[config.mk]
export PLATFORM = asap7
export DESIGN_NAME = down_counter
export DESIGN_NICKNAME = d
export VERILOG_FILES = /design/src/rtl/counters_pkg.sv /design/src/rtl/down_counter_dc_reg.sv /design/src/rtl/down_counter.sv
export SDC_FILE = /design/constraint.sdc
export NUM_CORES = 1
export LEC_CHECK = 0
export ABC_AREA = 1
export BUFFER_PORTS_ARGS = -buffer_cell BUFx4_ASAP7_75t_R
export CELL_PAD_IN_SITES_DETAIL_PLACEMENT = 1
export CELL_PAD_IN_SITES_GLOBAL_PLACEMENT = 2
export CORE_MARGIN = 2
export CORE_UTILIZATION = 30
export CORNER = BC
export CTS_CLUSTER_DIAMETER = 8
export CTS_CLUSTER_SIZE = 24
export DETAILED_ROUTE_END_ITERATION = 10
export GPL_TIMING_DRIVEN = 0
export PLACE_DENSITY = 0.7
export SYNTH_ARGS = -nofsm -noshare
export SYNTH_HDL_FRONTEND = slang
export SYNTH_SLANG_ARGS = --single-unit
[constraint.sdc]
# times in ps, capacitances in fF
create_clock -name clk -period 201 [get_ports clk]
set_input_delay 10.05 -clock clk [delete_from_list [all_inputs] [get_ports clk]]
set_output_delay 10.05 -clock clk [all_outputs]
set_load 2 [all_outputs]
[src/rtl/counters_pkg.sv]
// counters_pkg: shared definitions for the counter family.
// Holds the down_counter FSM state encodings.
package counters_pkg;

  localparam logic [1:0] IDLE_ENC = 2'b00;
  localparam logic [1:0] RUN_ENC  = 2'b01;
  localparam logic [1:0] DONE_ENC = 2'b10;

  typedef enum logic [1:0] {
    IDLE = IDLE_ENC,  // never loaded since reset
    RUN  = RUN_ENC,   // counting
    DONE = DONE_ENC   // one-shot expired, or zero was loaded
  } dc_state_t;

endpackage

[src/rtl/down_counter_dc_reg.sv]
// dc_reg: WIDTH-bit register with asynchronous active-low clear and load enable.
//   clk   - clock, rising edge
//   reset - asynchronous clear, active low
//   en    - load enable; q takes d on the rising edge when high
//   d     - data in
//   q     - registered data out
module dc_reg #(
  parameter int unsigned WIDTH = 4
) (
  input  logic             clk,
  input  logic             reset,
  input  logic             en,
  input  logic [WIDTH-1:0] d,
  output logic [WIDTH-1:0] q
);

  always_ff @(posedge clk or negedge reset) begin
    if (!reset)
      q <= '0;
    else if (en)
      q <= d;
  end

endmodule

[src/rtl/down_counter.sv]
// down_counter: loadable down counter with one-shot or periodic auto-reload.
//   clk      - clock, rising edge
//   reset    - asynchronous reset, active low
//   load     - load load_val into Q and the reload register (beats en)
//   load_val - start / reload value
//   en       - count enable
//   periodic - 1: reload at terminal count, 0: one-shot
//   Q        - current count
//   tc       - registered terminal-count pulse, high the cycle Q reaches 0
//   busy     - high while counting (RUN)
module down_counter
  import counters_pkg::*;
#(
  parameter int unsigned WIDTH = 4
) (
  input  logic             clk,
  input  logic             reset,
  input  logic             load,
  input  logic [WIDTH-1:0] load_val,
  input  logic             en,
  input  logic             periodic,
  output logic [WIDTH-1:0] Q,
  output logic             tc,
  output logic             busy
);

  dc_state_t        state;
  dc_state_t        state_nxt;
  logic [WIDTH-1:0] reload_q;
  logic [WIDTH-1:0] q_nxt;
  logic             q_we;
  logic             rl_we;
  logic             tc_nxt;

  // State register, with the tc pulse registered alongside it.
  always_ff @(posedge clk or negedge reset) begin
    if (!reset) begin
      state <= IDLE;
      tc    <= 1'b0;
    end else begin
      state <= state_nxt;
      tc    <= tc_nxt;
    end
  end

  // Next state and next count.
  always_comb begin
    state_nxt = state;
    q_nxt     = Q;
    q_we      = 1'b0;
    rl_we     = 1'b0;
    tc_nxt    = 1'b0;
    if (load) begin
      q_nxt     = load_val;
      q_we      = 1'b1;
      rl_we     = 1'b1;
      state_nxt = (load_val == '0) ? DONE : RUN;
    end else if (state == RUN && en) begin
      if (Q == WIDTH'(1)) begin
        q_nxt     = '0;
        q_we      = 1'b1;
        tc_nxt    = 1'b1;
        state_nxt = periodic ? RUN : DONE;
      end else if (Q == '0) begin
        // Only reachable in RUN after a periodic terminal count.
        q_nxt = reload_q;
        q_we  = 1'b1;
      end else begin
        q_nxt = Q - WIDTH'(1);
        q_we  = 1'b1;
      end
    end
  end

  // Outputs decoded from state.
  always_comb begin
    busy = (state == RUN);
  end

  dc_reg #(.WIDTH(WIDTH)) u_count (
    .clk   (clk),
    .reset (reset),
    .en    (q_we),
    .d     (q_nxt),
    .q     (Q)
  );

  dc_reg #(.WIDTH(WIDTH)) u_reload (
    .clk   (clk),
    .reset (reset),
    .en    (rl_we),
    .d     (load_val),
    .q     (reload_q)
  );

endmodule

==> run summary <==
======================================================================================================
Cell-internal power .....................................................................   0.000148 W
Setup slack of the most critical reg-to-reg path ........................................        61 ps
Post-synth cell types ...................................................................           23
Logic pwr share .........................................................................        42.7%
Number of nets at the end of the flow ...................................................          120
Switching power as a share of total power ...............................................        40.2%
Ports placed on the boundary ............................................................           15
Number of pins with negative max-slew slack in the final report .........................            0
Die Footprint ...........................................................................      101 µm²
NetSw ...................................................................................  0.0000997 W
Total congestion overflow ...............................................................            0
Class of the tightest hold or removal check .............................................       in2reg
Area of the placeable core ..............................................................     34.0 µm²
TritonCTS Buffers .......................................................................            3
Core occupancy in the finished layout ...................................................        43.2%
Number of DRC markers in iteration 0 ....................................................            4
Slew at the pin closest to its max-slew limit ...........................................      44.3 ps
WL M2 ...................................................................................        84 µm
Start-to-end type of the worst setup path ...............................................      reg2out
Critical path startpoint category .......................................................    flip-flop
Tightest slew margin relative to the limit ..............................................        86.1%
Status .................................................................................. complete, no violations
Endpoint arrival time on the critical path ..............................................       131 ps
Reported leakage power ..................................................................      6.94 nW
Postcts setup bufs ......................................................................            0
Peak VDD IR .............................................................................      2.47 mV
Setup repair after global routing missed its margin .....................................        false
Power Dens Cells ........................................................................ 16900 nW/µm²
Maximum number of pins on one net before global-route repair ............................           12
Highest achievable clock rate ...........................................................     7.08 GHz
Sequential fraction of the synthesis area ...............................................        37.7%
H-tree levels ...........................................................................            1
Average detailed-routed wire length per instance ........................................      1.39 µm
Chip Height .............................................................................      10.1 µm
Cells along the critical path ........................................................... INVx4 > NOR2x2 > BUFx4
Sink count of the clock tree ............................................................           11
CP max stage cell .......................................................................  DFFASRHQNx1
Clock Tree Root .........................................................................        BUFx2
Syn Area/Cell ...........................................................................    0.140 µm²
Summed negative setup slack over all endpoints ..........................................         0 ps
IO Port Bufs ............................................................................           14
CTS Hold Bufs ...........................................................................            2
Clock skew ..............................................................................      1.69 ps
M3 wirelength from detailed routing .....................................................       101 µm
Flop pwr share ..........................................................................        35.2%
Minimum period implied by the final worst setup slack ...................................       141 ps
Detailed-route wire length ..............................................................       211 µm
# DRC ...................................................................................            0
Number of hold violations in the final report ...........................................            0
Final-report setup violation count ......................................................            0
Floorplan row count .....................................................................           21
Number of vias per cell .................................................................         4.72
Initial cell density of the core ........................................................        32.6%
Final antenna-violating net count .......................................................            0
Clock tree from TritonCTS ...............................................................         done
Final total power .......................................................................   0.000248 W
First-pass GRT wire length ..............................................................       341 µm
Synthesis warning total .................................................................            1
Number of resized instances in the post-cts repair step .................................            0
Cell total after placement ..............................................................          145
RePlAce Congestion ......................................................................        0.474
Dpl hpwl ................................................................................       180 µm
Total of flip-flops plus latches after synthesis ........................................           11
Clock transition at the register clock pins on the worst setup and hold paths after CTS .        15 ps
Element type at the critical path end ................................................... primary output
Buffers and inverters on the worst path .................................................            2
Peak per-stage delay on the critical path ...............................................        58 ps
Synthesized instance count ..............................................................           79
Area overhead of the layout relative to synthesis .......................................        32.5%
Delay-heaviest family, CP ...............................................................   flip-flops
CP Max Fanout ...........................................................................            2
Fraction of layout cells with a size suffix above 1 .....................................        40.0%
M4 wire len .............................................................................        19 µm
Number of max-cap violations ............................................................            0
Req. time, crit path ....................................................................       191 ps
Diode insertion count for antenna repair ................................................            0
Max Root-Sink Buffers ...................................................................            2
Clock latency on the worst-skew pair ....................................................        30 ps
Number of global-route vias before repair ...............................................          720
Vias after detailed routing .............................................................          717
Aggregate global-route resource usage ...................................................        2.74%
First-pass detailed-route iteration total ...............................................            3
Non-filler cells in the finished layout .................................................          152
Mapped cell area ........................................................................     11.1 µm²
Share of the cycle needed by the critical path after routing ............................        70.2%
Clock network fraction of total power ...................................................        22.1%
Die Width ...............................................................................      10.1 µm
Worst slack on hold paths ...............................................................      3.26 ps
======================================================================================================
[metrics by stage]
stage / instance area (µm²) / setup slack, ps
finish: 14.7 / 59.8
global route: 14.7 / 54.4
CTS: 14.6 / 58.3
detailed placement: 14.2 / 62.3
global placement: 14.2 / 64.7
floorplan: 11.5 / 66.7
[synthesized netlist by cell type]
| cell type | n | area, µm² |
|---|---|---|
| INVx3 | 2 | 0.146 |
| INVx5 | 1 | 0.102 |
| NAND2x1 | 7 | 0.612 |
| AO21x1 | 3 | 0.262 |
| OA21x2 | 2 | 0.204 |
| NAND2x2 | 3 | 0.437 |
| AND2x2 | 5 | 0.437 |
| BUFx6f | 2 | 0.292 |
| TIEHIx1 | 1 | 0.0437 |
| NOR2x1 | 6 | 0.525 |
| AOI211x1 | 1 | 0.175 |
| DFFASRHQNx1 | 11 | 4.17 |
| INVx4 | 1 | 0.0875 |
| AOI21x1 | 10 | 1.17 |
| NOR2x2 | 2 | 0.292 |
| AND3x1 | 1 | 0.0875 |
| INVx2 | 3 | 0.175 |
| OAI21x1 | 7 | 0.816 |
| INVx1 | 7 | 0.306 |
| NAND3x1 | 1 | 0.160 |
| BUFx4f | 1 | 0.117 |
| NAND3x2 | 1 | 0.292 |
| NOR3x1 | 1 | 0.160 |
[layout make-up]
class                           instances  area, µm²
Timing Repair Buffer                   17       1.65
Clock buffer                            4      0.292
Inverter                               14      0.816
Tie cell                               11      0.481
Tap cell                               42       1.22
Buffer                                  3      0.408
Sequential cell                        11       4.17
Multi-Input combinational cell         50       5.63
Fill cell                             224       19.3
[final timing paths]
kind / from / to / cells after the start
worst min-delay path: periodic / state[1] / 4
min in group asynchronous: reset / u_count.q[1] / 3
worst max-delay path: state[1] / busy / 3
max in group asynchronous: reset / u_reload.q[0] / 3
worst min register to register: u_reload.q[0] / u_reload.q[0] / 1
worst max register to register: state[1] / u_count.q[2] / 5
[registers in the layout, indices dropped and copies added, names as in the netlist]
| name | count |
|---|---|
| u_count.q | 4 |
| u_reload.q | 4 |
| tc | 1 |
| state | 2 |
[worst register-to-register path, delay by kind of cell (launching register included)]
| kind | cells | stage delay, ps |
|---|---|---|
| buffers and inverters | 1 | 13 |
| AND/OR/NAND/NOR | 2 | 20 |
| AO/OA/AOI/OAI | 2 | 36 |
| flip-flops | 1 | 58 |
[placed cells by master, fill, tap and decap left out]
master	synthesis	routed
NOR3x1	1	1
BUFx6f	2	2
INVx4	1	1
INVx5	1	1
BUFx2	0	7
AND3x1	1	1
AOI211x1	1	1
INVx1	7	7
OA21x2	2	2
AO21x1	3	3
OAI21x1	7	7
BUFx4	0	14
AOI21x1	10	10
BUFx4f	1	1
NAND3x2	1	1
DFFASRHQNx1	11	11
INVx3	2	2
NAND2x1	7	7
NAND2x2	3	3
INVx2	3	3
TIEHIx1	1	11
NOR2x2	2	2
NAND3x1	1	1
NOR2x1	6	6
AND2x2	5	5
[power groups by stage]
stage               registers, W  clock network (W)  logic [W]
global placement       0.0000889                  0   0.000106
global route           0.0000878          0.0000587   0.000111
finish                 0.0000872          0.0000548   0.000106
floorplan              0.0000880                  0  0.0000804
CTS                    0.0000873          0.0000563   0.000107
detailed placement     0.0000889                  0   0.000106
[per-layer routing]
| metal | GRT usage, % | part of all wire [%] | vias up |
|---|---|---|---|
| M7 | 0 | 0 | - |
| M6 | 0 | 0 | 0 |
| M5 | 1.03 | 2.8 | 0 |
| M4 | 1.81 | 9.0 | 9 |
| M3 | 5.05 | 48 | 21 |
| M2 | 5.59 | 40 | 391 |
| M1 | - | - | 296 |
[kinds of logic (layout without fill, tap and decap cells)]
| group | Yosys count | in the layout | share of synthesized area, % |
|---|---|---|---|
| other | 1 | 11 | 0.395 |
| buffers and inverters | 17 | 38 | 11.1 |
| AND/OR/NAND/NOR | 27 | 27 | 27.1 |
| flip-flops | 11 | 11 | 37.7 |
| AO/OA/AOI/OAI | 23 | 23 | 23.7 |
Note: power is estimated with default switching activity, not from simulation.
